[src/rtl/arm_defs_pkg.sv]
// Shared encodings for the ARM-style pipeline: condition codes, instruction
// modes, opcodes, execute commands and the decoded control bundle.
package arm_defs_pkg;

    typedef enum logic [3:0] {
        COND_EQ = 4'b0000, COND_NE = 4'b0001, COND_CS = 4'b0010, COND_CC = 4'b0011,
        COND_MI = 4'b0100, COND_PL = 4'b0101, COND_VS = 4'b0110, COND_VC = 4'b0111,
        COND_HI = 4'b1000, COND_LS = 4'b1001, COND_GE = 4'b1010, COND_LT = 4'b1011,
        COND_GT = 4'b1100, COND_LE = 4'b1101, COND_AL = 4'b1110, COND_NV = 4'b1111
    } cond_e;

    typedef enum logic [1:0] {
        MODE_ARITH  = 2'b00,
        MODE_MEM    = 2'b01,
        MODE_BRANCH = 2'b10
    } mode_e;

    localparam logic [3:0] OP_AND = 4'b0000;
    localparam logic [3:0] OP_EOR = 4'b0001;
    localparam logic [3:0] OP_SUB = 4'b0010;
    localparam logic [3:0] OP_ADD = 4'b0100;
    localparam logic [3:0] OP_ADC = 4'b0101;
    localparam logic [3:0] OP_SBC = 4'b0110;
    localparam logic [3:0] OP_TST = 4'b1000;
    localparam logic [3:0] OP_CMP = 4'b1010;
    localparam logic [3:0] OP_ORR = 4'b1100;
    localparam logic [3:0] OP_MOV = 4'b1101;
    localparam logic [3:0] OP_MVN = 4'b1111;
    localparam logic [3:0] OP_LDR_STR = 4'b0100;

    localparam logic [3:0] EXE_NOP = 4'b0000;
    localparam logic [3:0] EXE_MOV = 4'b0001;
    localparam logic [3:0] EXE_ADD = 4'b0010;
    localparam logic [3:0] EXE_ADC = 4'b0011;
    localparam logic [3:0] EXE_SUB = 4'b0100;
    localparam logic [3:0] EXE_SBC = 4'b0101;
    localparam logic [3:0] EXE_AND = 4'b0110;
    localparam logic [3:0] EXE_ORR = 4'b0111;
    localparam logic [3:0] EXE_EOR = 4'b1000;
    localparam logic [3:0] EXE_MVN = 4'b1001;

    localparam logic [31:0] NOP_INSTR = 32'h0000_0000;

    typedef struct packed {
        logic [3:0] exe_cmd;
        logic       mem_r;
        logic       mem_w;
        logic       wb_en;
        logic       s;
        logic       b;
    } ctrl_t;

endpackage

[src/rtl/id_stage_if.sv]
// Decode-stage output bundle towards the ID/EX latch.
interface id_stage_if;
    logic [31:0] pc;
    logic [31:0] rn_val;
    logic [31:0] rm_val;
    logic [3:0]  dest;
    logic [3:0]  src1;
    logic [3:0]  src2;
    logic [3:0]  exe_cmd;
    logic        mem_r;
    logic        mem_w;
    logic        wb_en_out;
    logic        s_out;
    logic        b_out;
    logic        imm;
    logic [11:0] shift_operand;
    logic [23:0] signed_imm24;
    logic        two_src;
    logic        valid;

    modport master (
        output pc, rn_val, rm_val, dest, src1, src2, exe_cmd, mem_r, mem_w,
               wb_en_out, s_out, b_out, imm, shift_operand, signed_imm24, two_src, valid
    );
    modport slave (
        input  pc, rn_val, rm_val, dest, src1, src2, exe_cmd, mem_r, mem_w,
               wb_en_out, s_out, b_out, imm, shift_operand, signed_imm24, two_src, valid
    );
endinterface

[src/rtl/register_file.sv]
// 16x32 architectural register file: one synchronous write port and two
// combinational read ports that forward a same-cycle write.
module register_file (
    input  logic        clk,
    input  logic        rst,
    input  logic [3:0]  raddr1,
    input  logic [3:0]  raddr2,
    output logic [31:0] rdata1,
    output logic [31:0] rdata2,
    input  logic        wen,
    input  logic [3:0]  waddr,
    input  logic [31:0] wdata
);
    logic [31:0] regs [16];

    always_ff @(posedge clk) begin
        if (!rst) begin
            for (int i = 0; i < 16; i++) regs[i] <= '0;
        end else if (wen) begin
            regs[waddr] <= wdata;
        end
    end

    assign rdata1 = (wen && (waddr == raddr1)) ? wdata : regs[raddr1];
    assign rdata2 = (wen && (waddr == raddr2)) ? wdata : regs[raddr2];
endmodule

[src/rtl/id_stage.sv]
// Instruction-decode stage: IF/ID latch, register file, field/control decode
// and condition-code gating feeding the ID/EX latch.
module id_stage
    import arm_defs_pkg::*;
(
    input  logic        clk,
    input  logic        rst,
    input  logic        freeze,
    input  logic        flush,
    input  logic [31:0] if_pc,
    input  logic [31:0] if_instruction,
    input  logic        wb_en,
    input  logic [3:0]  wb_dest,
    input  logic [31:0] wb_value,
    input  logic [3:0]  status,
    id_stage_if.master  id
);
    logic [31:0] pc_q;
    logic [31:0] instr_q;
    logic        valid_q;

    always_ff @(posedge clk) begin
        if (!rst || flush) begin
            pc_q    <= '0;
            instr_q <= NOP_INSTR;
            valid_q <= 1'b0;
        end else if (!freeze) begin
            pc_q    <= if_pc;
            instr_q <= if_instruction;
            valid_q <= 1'b1;
        end
    end

    logic [3:0] cond;
    mode_e      mode;
    logic [3:0] opcode;
    logic       s_bit;
    logic [3:0] rn;
    logic [3:0] rd;

    assign cond   = instr_q[31:28];
    assign mode   = mode_e'(instr_q[27:26]);
    assign opcode = instr_q[24:21];
    assign s_bit  = instr_q[20];
    assign rn     = instr_q[19:16];
    assign rd     = instr_q[15:12];

    function automatic logic cond_pass(input logic [3:0] c, input logic [3:0] nzcv);
        logic n, z, cy, v, r;
        {n, z, cy, v} = nzcv;
        case (c)
            COND_EQ: r = z;
            COND_NE: r = !z;
            COND_CS: r = cy;
            COND_CC: r = !cy;
            COND_MI: r = n;
            COND_PL: r = !n;
            COND_VS: r = v;
            COND_VC: r = !v;
            COND_HI: r = cy && !z;
            COND_LS: r = !cy || z;
            COND_GE: r = (n == v);
            COND_LT: r = (n != v);
            COND_GT: r = !z && (n == v);
            COND_LE: r = z || (n != v);
            COND_AL: r = 1'b1;
            default: r = 1'b0;
        endcase
        return r;
    endfunction

    // An empty latch decodes as NOP so exe_cmd also reads 0 after reset/flush.
    ctrl_t dec;
    always_comb begin
        dec = '0;
        if (valid_q) begin
            case (mode)
                MODE_ARITH: begin
                    dec.wb_en = 1'b1;
                    dec.s     = s_bit;
                    case (opcode)
                        OP_MOV:  dec.exe_cmd = EXE_MOV;
                        OP_MVN:  dec.exe_cmd = EXE_MVN;
                        OP_ADD:  dec.exe_cmd = EXE_ADD;
                        OP_ADC:  dec.exe_cmd = EXE_ADC;
                        OP_SUB:  dec.exe_cmd = EXE_SUB;
                        OP_SBC:  dec.exe_cmd = EXE_SBC;
                        OP_AND:  dec.exe_cmd = EXE_AND;
                        OP_ORR:  dec.exe_cmd = EXE_ORR;
                        OP_EOR:  dec.exe_cmd = EXE_EOR;
                        OP_CMP:  begin dec.exe_cmd = EXE_SUB; dec.wb_en = 1'b0; end
                        OP_TST:  begin dec.exe_cmd = EXE_AND; dec.wb_en = 1'b0; end
                        default: dec = '0;
                    endcase
                end
                MODE_MEM: begin
                    if (opcode == OP_LDR_STR) begin
                        dec.exe_cmd = EXE_ADD;
                        dec.mem_r   = s_bit;
                        dec.wb_en   = s_bit;
                        dec.mem_w   = !s_bit;
                    end
                end
                MODE_BRANCH: begin
                    dec.b       = 1'b1;
                    dec.exe_cmd = EXE_NOP;
                end
                default: dec = '0;
            endcase
        end
    end

    logic exec_ok;
    assign exec_ok = valid_q && cond_pass(cond, status);

    assign id.exe_cmd   = dec.exe_cmd;
    assign id.mem_r     = dec.mem_r && exec_ok;
    assign id.mem_w     = dec.mem_w && exec_ok;
    assign id.wb_en_out = dec.wb_en && exec_ok;
    assign id.s_out     = dec.s && exec_ok;
    assign id.b_out     = dec.b && exec_ok;

    assign id.pc            = pc_q;
    assign id.valid         = valid_q;
    assign id.dest          = rd;
    assign id.src1          = rn;
    assign id.src2          = id.mem_w ? rd : instr_q[3:0];
    assign id.imm           = instr_q[25];
    assign id.shift_operand = instr_q[11:0];
    assign id.signed_imm24  = instr_q[23:0];
    assign id.two_src       = !instr_q[25] || id.mem_w;

    register_file u_rf (
        .clk    (clk),
        .rst    (rst),
        .raddr1 (rn),
        .raddr2 (id.src2),
        .rdata1 (id.rn_val),
        .rdata2 (id.rm_val),
        .wen    (wb_en),
        .waddr  (wb_dest),
        .wdata  (wb_value)
    );
endmodule

[src/flat_wrapper.sv]
// flat-port wrapper written by rule: the top's interface ports become plain ports
module id_stage_flat import arm_defs_pkg::*;
  (clk, rst, freeze, flush, if_pc, if_instruction, wb_en, wb_dest, wb_value, status, id_pc, id_rn_val, id_rm_val, id_dest, id_src1, id_src2, id_exe_cmd, id_mem_r, id_mem_w, id_wb_en_out, id_s_out, id_b_out, id_imm, id_shift_operand, id_signed_imm24, id_two_src, id_valid);
  id_stage_if id_i ();
  input  logic clk;
  input  logic rst;
  input  logic freeze;
  input  logic flush;
  input  logic [31:0] if_pc;
  input  logic [31:0] if_instruction;
  input  logic wb_en;
  input  logic [3:0] wb_dest;
  input  logic [31:0] wb_value;
  input  logic [3:0] status;
  output wire logic [$bits(id_i.pc)-1:0] id_pc;
  output wire logic [$bits(id_i.rn_val)-1:0] id_rn_val;
  output wire logic [$bits(id_i.rm_val)-1:0] id_rm_val;
  output wire logic [$bits(id_i.dest)-1:0] id_dest;
  output wire logic [$bits(id_i.src1)-1:0] id_src1;
  output wire logic [$bits(id_i.src2)-1:0] id_src2;
  output wire logic [$bits(id_i.exe_cmd)-1:0] id_exe_cmd;
  output wire logic [$bits(id_i.mem_r)-1:0] id_mem_r;
  output wire logic [$bits(id_i.mem_w)-1:0] id_mem_w;
  output wire logic [$bits(id_i.wb_en_out)-1:0] id_wb_en_out;
  output wire logic [$bits(id_i.s_out)-1:0] id_s_out;
  output wire logic [$bits(id_i.b_out)-1:0] id_b_out;
  output wire logic [$bits(id_i.imm)-1:0] id_imm;
  output wire logic [$bits(id_i.shift_operand)-1:0] id_shift_operand;
  output wire logic [$bits(id_i.signed_imm24)-1:0] id_signed_imm24;
  output wire logic [$bits(id_i.two_src)-1:0] id_two_src;
  output wire logic [$bits(id_i.valid)-1:0] id_valid;
  assign id_pc = id_i.pc;
  assign id_rn_val = id_i.rn_val;
  assign id_rm_val = id_i.rm_val;
  assign id_dest = id_i.dest;
  assign id_src1 = id_i.src1;
  assign id_src2 = id_i.src2;
  assign id_exe_cmd = id_i.exe_cmd;
  assign id_mem_r = id_i.mem_r;
  assign id_mem_w = id_i.mem_w;
  assign id_wb_en_out = id_i.wb_en_out;
  assign id_s_out = id_i.s_out;
  assign id_b_out = id_i.b_out;
  assign id_imm = id_i.imm;
  assign id_shift_operand = id_i.shift_operand;
  assign id_signed_imm24 = id_i.signed_imm24;
  assign id_two_src = id_i.two_src;
  assign id_valid = id_i.valid;
  id_stage u_core (.clk(clk), .rst(rst), .freeze(freeze), .flush(flush), .if_pc(if_pc), .if_instruction(if_instruction), .wb_en(wb_en), .wb_dest(wb_dest), .wb_value(wb_value), .status(status), .id(id_i));
endmodule
[config.mk]
export PLATFORM = asap7
export DESIGN_NAME = id_stage_flat
export DESIGN_NICKNAME = d
export VERILOG_FILES = /design/src/rtl/arm_defs_pkg.sv /design/src/rtl/id_stage_if.sv /design/src/rtl/register_file.sv /design/src/rtl/id_stage.sv /design/src/flat_wrapper.sv
export SDC_FILE = /design/constraint.sdc
export NUM_CORES = 1
export LEC_CHECK = 0
export ABC_AREA = 1
export BUFFER_PORTS_ARGS = -buffer_cell BUFx2_ASAP7_75t_R
export CAP_MARGIN = 20
export CORE_MARGIN = 1
export CORE_UTILIZATION = 40
export CORNER = BC
export CTS_BUF_LIST = BUFx8_ASAP7_75t_R BUFx16f_ASAP7_75t_R
export DETAILED_ROUTE_END_ITERATION = 12
export SLEW_MARGIN = 40
export SYNTH_ARGS = -nofsm -noshare
export SYNTH_HDL_FRONTEND = slang
export SYNTH_SLANG_ARGS = --single-unit
[constraint.sdc]
# times in ps, capacitances in fF
create_clock -name clk -period 320 [get_ports clk]
set_input_delay 32 -clock clk [delete_from_list [all_inputs] [get_ports clk]]
set_output_delay 32 -clock clk [all_outputs]
set_load 3 [all_outputs]
==> run summary, run 1 <==
Status: complete, but fails checks
Failing checks: setup timing
GRT Total Usage: 14.5%
Comb pwr share: 19.8%
Most common cell after layout, fill and taps aside: INVx1
Worst-Skew Late Latency: 76 ps
Initial DRC count: 1057
M4 routed WL: 2810 um
Clock period minus worst slack: 456 ps
FF+latch count, synth: 581
DR pass1 iterations: 5
Port Buffers: 264
CTS max path bufs: 3
Seq/Total Area, Yosys: 33.2%
Die H: 37.7 um
Clk_skew: 3.27 ps
Crit path capture type: output port
Post-placement cell count: 4753
Avg WL per Cell: 3.47 um
Die width: 37.7 um
Share of cells above drive strength 1: 29.4%
Gr ovfl total: 0
Final wirelength: 18200 um
# nets final: 5005
Post-Syn Instances: 4365
CTS tree: built
Share of power burned in registers: 44.0%
Most frequent cells in the layout: INVx1 (626), DFFHQNx1 (578), AO32x1 (568)
Critical path launch point type: flip-flop
Crit path setup slack, layout: -136 ps
Cells taking the most area after synthesis: DFFHQNx1 (33%), AO32x1 (13%), OAI21x1 (8.0%)
Yosys top cell by area: DFFHQNx1
Finished Layout Cells: 5251
Clock share of power: 36.2%
Synth Cell Area: 510 um2
M3 wire len: 8770 um
Slew Limit Fails: 0
Number of global-route vias before repair: 38800
Placed inst area: 538 um2
Critical setup path kind: flip-flop to output port
Root buf cell: BUFx8
Final ANT Viol Nets: 0
Hold crit path type: input pin to flip-flop
Worst Path Max Fanout: 10
Worst hold slack: 6.21 ps
Endpoints failing setup: 70
Maxcap violations: 0
Net Count, Synth: 4474
Static Leak: 439 nW
Area delta synth->final: 19.5%
First-pass GRT wire length: 25200 um
Post-route cell area: 609 um2
WL M2: 6320 um
Num ports: 265
Die Area: 1420 um2
WP data arrival: 424 ps
Final worst-path cycle share: 142%
Worst slew margin: 26.7%
RSZ-0062 raised after global routing: true
Int Power: 4.55 mW
Initial core utilization: 40.4%
Core box area: 1260 um2
HPWL after DPL: 10500 um
Vias per Instance: 8.85
Synth warn: 1
Clk slew on worst S/H paths: 16 ps
Slew @ Worst Pin: 234 ps
Net Sw Power: 1.87 mW
Post-synth cell types: 29
GP Congestion: 0.596
DRC: 0
CTS HTree Levels: 2
Syn_area_per_cell: 0.117 um2
Max VDD drop: 4.78 mV
Worst EP required: 288 ps
Sw Ratio: 29.1%
Setup TNS Final: -5408 ps
DR vias: 46500
PD cells: 10600 nW/um2
Final Hold Fails: 0
CTS sink cnt: 581
Final total power: 6.42 mW
Share of the synthesized area in the top cell type: 33.2%
Highest Clock Rate: 2190 MHz
# rows: 131
Largest net degree at the start of global routing: 113
# diodes: 0
CTS Buf Count: 35
## critical path: stages, from the launching register on
cell,delay (ps)
DFFHQNx2,55
OAI21x1,15
NAND2x1,13
INVx1,10
OAI21x1,9
BUFx3,16
NAND3x1,9
AOI21x1,17
BUFx3,18
AOI21x1,16
NOR2x2,18
BUFx6f,19
BUFx12f,14
BUFx6f,25
AO21x1,19
AOI21x1,12
OAI21x1,10
AOI21x1,13
BUFx2,20
## area by class of cell
cell class	count	area, um2
Fill cell	6360	652
Clock buffer	45	13.1
Timing Repair Buffer	1020	111
Timing Repair inverter	1	0.146
Multi-Input combinational cell	2619	275
Clock inverter	19	2.27
Inverter	638	28.3
Tap cell	328	9.56
Sequential cell	581	169
## synth_stat cells
cell	count
OAI21x1	348
NOR2x1	395
AND3x1	21
BUFx4f	5
INVx2	2
OA21x2	235
XOR2x2	3
AOI21x1	281
NOR3x1	3
BUFx5	1
DFFHQNx1	581
INVx1	636
BUFx3	31
AND4x1	2
BUFx2	489
NOR2x2	3
OR4x1	2
AOI22x1	3
AND2x2	39
NOR3x2	3
BUFx4	1
OR3x1	1
NAND3x1	34
NAND2x1	252
AO32x1	568
XNOR2x2	3
AO21x1	398
NAND2x2	1
OA22x2	24
## cells by family after synthesis
kind of cell	synth area share, %
AO/OA/AOI/OAI	39.7
buffers and inverters	13.2
AND/OR/NAND/NOR	13.7
flip-flops	33.2
XOR/XNOR	0.189
## through the flow
step / util, % / setup slack (ps)
after global routing: 48.3 / -151
final: 48.3 / -136
after detailed placement: 42.7 / -50.8
after floorplan: - / -5.07
after global placement: 42.6 / -50.3
after CTS: 47.4 / -132
## what timing repair did
action                     4_1_cts  5_1_grt
gates resized for setup        282      114
hold buffers                   270        0
setup endpoints to repair       72       74
setup buffers                   71       38
pin swaps                       42       64
hold endpoints to repair       580        0
cloned                          40       26
## power groups by stage
stage | sequential [mW] | clock (mW) | combinational (mW)
floorplan | 2.92 | 0 | 0.749
global route | 2.83 | 2.40 | 1.30
detailed placement | 2.92 | 0 | 1.02
global placement | 2.92 | 0 | 1.01
finish | 2.83 | 2.32 | 1.27
CTS | 2.83 | 2.32 | 1.21
## sequential cells by signal, indices dropped and copies added (netlist names), named ones only
signal and cells:
u_core.id.pc 32, u_core.id.valid 1, u_core.u_rf.regs 512, u_core.instr_q 32
## final timing paths
check                                         from                        to  slack, ps  depth (start not counted)
worst min register to register     u_core.id.pc[6]           u_core.id.pc[6]         46                          2
worst min-delay path                  wb_value[21]  u_core.u_rf.regs[12][21]          6                          3
worst max register to register  u_core.instr_q[12]        u_core.instr_q[12]        215                          2
worst max-delay path            u_core.instr_q[30]             id_rm_val[14]       -136                         18
## layer usage
layer	vias up	global-route usage (%)	share of wire, %
M4	306	4.82	15
M1	16100	-	-
M5	6	1.50	1.6
M7	-	0	0
M6	0	0	0.033
M3	4251	29.4	48
M2	25800	34.4	35
Note: power is estimated with default switching activity, not from simulation.
==> inputs of run 2 (changes only) <==
- BUFFER_PORTS_ARGS: -buffer_cell BUFx2_ASAP7_75t_R -> default
- DONT_BUFFER_PORTS: default -> 1
- GPL_TIMING_DRIVEN: default -> 0
- MAX_ROUTING_LAYER: default -> M5
==> run 2 against run 1 <==
- the flow still finishes with violations (setup timing)
- clock power fell by 2%
- highest routed layer is now M5
- hold slack got worse by 3.8 ps
- register-to-register slack got worse by 9 ps
- largest cell class unchanged
- fmax rose by 1.1%
- final cell count fell by 1.5%
- die area did not move
- count of clock-buffer cells in the layout rose by 2
- largest power group unchanged
- utilization fell by 1.9 points
- non-clock buffer count fell by 75
- clock skew fell by 0.73 ps
==> run summary, run 2 (synthesized netlist as in run 1, its figures left out) <==
Failing checks: setup timing
Avg WL per Cell: 4.51 um (+30%)
Number of global-route vias before repair: 38900 (+0.20%)
Initial DRC count: 1212 (+15%)
Crit path capture type: output port
GRT Total Usage: 24.3% (+9.8 points)
Critical setup path kind: flip-flop to output port
Gr ovfl total: 0 (unchanged)
Largest net degree at the start of global routing: 23 (-80%)
DR pass1 iterations: 6 (+1)
Max FFs per register: 512 (unchanged)
Worst-Skew Late Latency: 75 ps (about the same)
Maxcap violations: 0 (unchanged)
Critical path launch point type: flip-flop
Endpoints failing setup: 69 (-1.4%)
CTS HTree Levels: 2 (unchanged)
Area delta synth->final: 14.7%
Worst EP required: 288 ps (about the same)
Final total power: 6.32 mW (-1.5%)
First-pass GRT wire length: 30200 um (+20%)
Final worst-path cycle share: 141% (-1.6 points)
Clk slew on worst S/H paths: 21 ps (+5 ps)
PD cells: 10800 nW/um2 (+2.5%)
Die H: 37.7 um (unchanged)
CTS sink cnt: 581 (unchanged)
Slew Limit Fails: 0 (unchanged)
Finished Layout Cells: 5170 (-1.5%)
Max VDD drop: 4.47 mV (-6.4%)
Port Buffers: 0 (-100%)
Die Area: 1420 um2 (unchanged)
Most frequent cells in the layout: BUFx2 (684), INVx1 (634), DFFHQNx1 (581)
Num ports: 265 (unchanged)
Largest Register: u_core.u_rf.regs
Post-placement cell count: 4693 (-1.3%)
Final ANT Viol Nets: 0 (unchanged)
Crit path setup slack, layout: -131 ps (+5.00 ps)
GP Congestion: 0.814 (+37%)
Highest Clock Rate: 2220 MHz (+1.1%)
RSZ-0062 raised after global routing: true
M2 Use GR: 38.8% (+4.4 points)
Grt M3 use: 37.0% (+7.5 points)
Worst Path Max Fanout: 10 (unchanged)
Die width: 37.7 um (unchanged)
Clk_skew: 2.55 ps (-0.726 ps)
CTS max path bufs: 3 (unchanged)
# fillers: 6554 (+3.1%)
Clock period minus worst slack: 451 ps (-5.00 ps)
HPWL after DPL: 16400 um (+56%)
Initial core utilization: 40.4% (unchanged)
WP data arrival: 419 ps (-5 ps)
Vias per Instance: 9.45 (+6.8%)
Util after Layout: 46.4% (-1.9 points)
CTS Buf Count: 35 (unchanged)
Final wirelength: 23300 um (+28%)
Final Hold Fails: 0 (unchanged)
Most common cell after layout, fill and taps aside: BUFx2
DRC: 0 (unchanged)
# rows: 131 (unchanged)
Root buf cell: BUFx8
DR vias: 48900 (+5.2%)
Hold crit path type: input pin to flip-flop
Register area: 169 um2 (about the same)
Slew @ Worst Pin: 105 ps (-129 ps)
Status: complete, but fails checks
Multi-input combinational cell area: 276 um2 (+0.28%)
# nets final: 4929 (-1.5%)
Static Leak: 397 nW (-9.7%)
Setup TNS Final: -5261 ps (+146 ps)
Setup slack at placement: -77.6 ps (-26.8 ps)
CTS tree: built
Worst slew margin: 67.1% (+40 points)
Gr busiest metal: M2
# diodes: 0 (unchanged)
Core box area: 1260 um2 (unchanged)
M4 Usage GRT: 10.6% (+5.8 points)
Share of cells above drive strength 1: 28.4% (-1.0 points)
## run 2: repair_timing
item / in CTS / in global routing
gates resized for setup: 379 / 74
pin swaps: 74 / 68
setup buffers: 53 / 19
endpoints found under the hold margin: 327 / 0
hold buffers: 327 / 0
gates cloned: 23 / 6
endpoints found under the setup margin: 69 / 72
## run 2: critical path, cell delays in order (launching register included)
cell	delay, ps
DFFHQNx1	39
BUFx6f	19
INVx1	15
NAND2x1	12
AOI21x1	9
OAI21x1	11
NAND2x1	8
NOR2x1	10
OAI21x1	9
BUFx6f	20
NOR3x1	14
NOR2x1	21
BUFx3	27
BUFx3	28
NOR2x1	16
OAI21x1	10
NAND3x1	19
AOI21x1	13
AOI21x1	22
## run 2: metal layers
layer | vias to the layer above | part of all wire [%] | wire [um]
M1 | 15900 | - | -
M2 | 26600 | 30 | 7050
M6 | 0 | 0 | 0
M7 | - | 0 | 0
M5 | 0 | 5.1 | 1180
M3 | 5495 | 46 | 10600
M4 | 823 | 19 | 4440
## run 2: where the power goes
part | leakage (nW) | internal (mW) | switching [mW]
Combinational | 287 | 0.461 | 0.765
Clock | 13.8 | 1.19 | 1.08
Sequential | 95.6 | 2.80 | 0.0287
Total | 397 | 4.45 | 1.87
## run 2: final cells by class
class                      instances  share of cell area [%]
sequential                       581                    29.0
tap                              328                    1.64
clock buffer                      47                    2.30
timing repair buffer             422                    6.30
multi-input combinational       2619                    47.2
clock inverter                    12                   0.122
buffer                           523                    8.64
inverter                         638                    4.82
## run 2: through the flow
step,hold WS [ps],instance area [um2]
finish,2.39,585
global route,1.45,585
CTS,0.000527,579
detailed placement,38.8,521
global placement,38.4,521
floorplan,37.2,511
## run 2: worst paths after layout
| check | start | endpoint | slack (ps) | cells past startpoint |
|---|---|---|---|---|
| worst max-delay path | u_core.instr_q[29] | id_rm_val[15] | -131 | 18 |
| worst min-delay path | wb_value[8] | u_core.u_rf.regs[1][8] | 2 | 4 |
| worst max register to register | u_core.instr_q[13] | u_core.instr_q[13] | 206 | 3 |
| worst min register to register | u_core.u_rf.regs[6][2] | u_core.u_rf.regs[6][2] | 47 | 2 |
==> inputs of run 3 (changes only) <==
- CELL_PAD_IN_SITES_DETAIL_PLACEMENT: default -> 0
- CELL_PAD_IN_SITES_GLOBAL_PLACEMENT: default -> 2
- CORE_UTILIZATION: 40 -> 37
- PLACE_DENSITY_LB_ADDON: default -> 0.1
==> run 3 against run 2 <==
- the run still ends with setup timing unresolved
- non-clock buffer count grew 35
- sequential share of layout area is 0.39 points lower
- register-to-register slack about the same
- global-route usage grew 1.1 points
- clock power is essentially flat
==> run summary, run 3 (synthesized netlist as in run 1, its figures left out) <==
Vias per Instance: 9.54 (+0.86%)
Worst-Skew Late Latency: 74 ps (about the same)
Most used cell, CP: BUFx6f
Slew Limit Fails: 0 (unchanged)
Top delay family on crit path: buffers and inverters
Status: complete, but fails checks
CP max-delay cell: DFFHQNx1
Worst Hold End: u_core.u_rf.regs[14][6]
Worst Path Max Fanout: 8 (-2)
Most common cell after layout, fill and taps aside: BUFx2
Crit path from: u_core.instr_q[29]
# diodes: 0 (unchanged)
Share of power burned in registers: 44.4% (-0.3 points)
M4 Usage GRT: 8.26% (-2.4 points)
Final wirelength: 26000 um (+12%)
Crit path setup slack, layout: -146 ps (-15.5 ps)
# nets final: 4967 (+0.77%)
CTS sink cnt: 581 (unchanged)
Static Leak: 406 nW (+2.3%)
Critical setup path kind: flip-flop to output port
Grt M3 use: 39.8% (+2.8 points)
Placed inst area: 521 um2 (about the same)
M2 Use GR: 44.3% (+5.5 points)
Hold crit path type: input pin to flip-flop
Crit path cell chain: BUFx6f -> OAI21x1 -> NAND2x1 -> BUFx6f -> NAND2x2 -> OAI21x1 -> NOR2x1 -> OAI21x1 -> BUFx6f -> BUFx6f -> NOR3x2 -> NOR2x2 -> AOI21x1 -> NAND2x1 -> NOR3x2 -> BUFx12f -> BUFx12f -> AOI21x1 -> AOI21x1
Number of global-route vias before repair: 38500 (-1.1%)
CTS max path bufs: 3 (unchanged)
R2r endpoint: u_core.instr_q[28]
Crit-path max cell delay: 39 ps (about the same)
Endpoints failing setup: 70 (+1.4%)
Max VDD drop: 5.67 mV (+27%)
Port Buffers: 0 (unchanged)
Worst hold slack: 8.70 ps (+6.31 ps)
Gr ovfl total: 0 (unchanged)
CTS tree: built
DR pass1 iterations: 6 (unchanged)
Num ports: 265 (unchanged)
WP data arrival: 434 ps (+15 ps)
Core box area: 1370 um2 (+8.7%)
Critical path launch point type: flip-flop
RR Startpoint: u_core.instr_q[28]
# rows: 137 (+4.6%)
Flop-to-flop setup slack: 207 ps (about the same)
Final ANT Viol Nets: 0 (unchanged)
Slew @ Worst Pin: 114 ps (+8.49 ps)
Net Sw Power: 1.93 mW (+3.3%)
Crit path capture type: output port
Die width: 39.1 um (+3.8%)
Comb pwr share: 20.0% (+0.6 points)
Int Power: 4.44 mW (-0.27%)
Die H: 39.1 um (+3.8%)
Worst EP required: 288 ps (about the same)
Clock share of power: 35.6% (-0.3 points)
CTS HTree Levels: 2 (unchanged)
Sw Ratio: 30.3% (+0.73 points)
Largest Register: u_core.u_rf.regs
Share of cells above drive strength 1: 29.4% (+0.98 points)
Largest net degree at the start of global routing: 23 (unchanged)
DRC: 0 (unchanged)
HPWL after DPL: 18400 um (+12%)
Final Hold Fails: 0 (unchanged)
Avg WL per Cell: 4.98 um (+11%)
Setup TNS Final: -5686 ps (-425 ps)
Highest Clock Rate: 2140 MHz (-3.3%)
Worst slew margin: 64.4% (-2.7 points)
Clk slew on worst S/H paths: 15 ps (-6 ps)
Clk_skew: 3.01 ps (+0.466 ps)
Worst hold path depth: 4 (unchanged)
PD cells: 10800 nW/um2 (-0.59%)
# fillers: 7463 (+14%)
Failing checks: setup timing
Most frequent cells in the layout: BUFx2 (688), INVx1 (633), DFFHQNx1 (581)
RSZ-0062 raised after global routing: true
Area delta synth->final: 16.3%
Die Area: 1530 um2 (+7.7%)
DR vias: 49800 (+1.9%)
FF-to-FF path depth: 3 (unchanged)
First-pass GRT wire length: 33100 um (+9.5%)
Max FFs per register: 512 (unchanged)
Initial DRC count: 1136 (-6.3%)
Maxcap violations: 0 (unchanged)
CTS Buf Count: 36 (+2.9%)
GRT Total Usage: 25.4% (+1.1 points)
Root buf cell: BUFx8
Final worst-path cycle share: 146% (+4.8 points)
Gr busiest metal: M2
Initial core utilization: 37.2% (-3.2 points)
Worst Path Buf+Inv: 6 (+1)
Hold_sp: wb_value[6]
Post-route cell area: 593 um2 (+1.4%)
GP Congestion: 0.758 (-6.9%)
Clock period minus worst slack: 466 ps (+15.5 ps)
-- run 3: area by class of cell --
type / count / area, um2 / area share (%)
buffer: 524 / 52.8 / 8.91
clock buffer: 44 / 12.9 / 2.18
inverter: 638 / 28.2 / 4.75
tap: 343 / 10.0 / 1.69
timing repair buffer: 456 / 40.5 / 6.84
multi-input combinational: 2621 / 278 / 46.8
sequential: 581 / 169 / 28.6
clock inverter: 18 / 1.11 / 0.187
-- run 3: per-layer routing --
layer  wire, um  part of all wire, %  vias to the layer above
M1            -                    -                    16000
M5          672                  2.6                        0
M6            0                    0                        0
M3        12300                   47                     4612
M2         9380                   36                    28700
M4         3700                   14                      467
M7            0                    0                        -
-- run 3: worst reg2reg max path, delay by kind of cell, from the launching register on --
family | cells | stage delay [ps]
compound gates | 1 | 24
buf+inv | 2 | 43
flops | 1 | 41
-- run 3: worst max path at each step --
stage	cells past startpoint	end	slack, ps
2_1_floorplan	17	id_rm_val[23]	-5
3_3_place_gp	18	id_rm_val[21]	-85
3_5_place_dp	18	id_rm_val[27]	-87
4_1_cts	19	id_rm_val[9]	-144
5_1_grt	19	id_rm_val[12]	-162
6_report	19	id_rm_val[20]	-146
-- run 3: what timing repair did --
action                                 4_1_cts  5_1_grt
pin swaps                                   76       92
setup buffers                               56       32
cloned                                      25        5
hold buffers                               347        0
setup endpoints to repair                   70       73
endpoints found under the hold margin      325        0
resized for setup                          455      109
-- run 3: power groups by stage --
| stage | Sequential [mW] | Combinational [mW] | Clock (mW) |
|---|---|---|---|
| floorplan | 2.92 | 0.749 | 0 |
| global placement | 2.92 | 1.02 | 0 |
| detailed placement | 2.92 | 1.02 | 0 |
| CTS | 2.83 | 1.22 | 2.26 |
| global route | 2.83 | 1.28 | 2.34 |
| finish | 2.83 | 1.28 | 2.27 |
-- run 3: metrics by stage --
step / util [%] / worst slack, ps / instances / power (mW)
floorplan: - / -5.07 / 4365 / 3.67
global placement: 38.0 / -85.5 / 4708 / 3.94
detailed placement: 38.0 / -86.5 / 4708 / 3.94
CTS: 42.7 / -144 / 5197 / 6.30
global route: 43.2 / -162 / 5225 / 6.44
finish: 43.2 / -146 / 5225 / 6.37
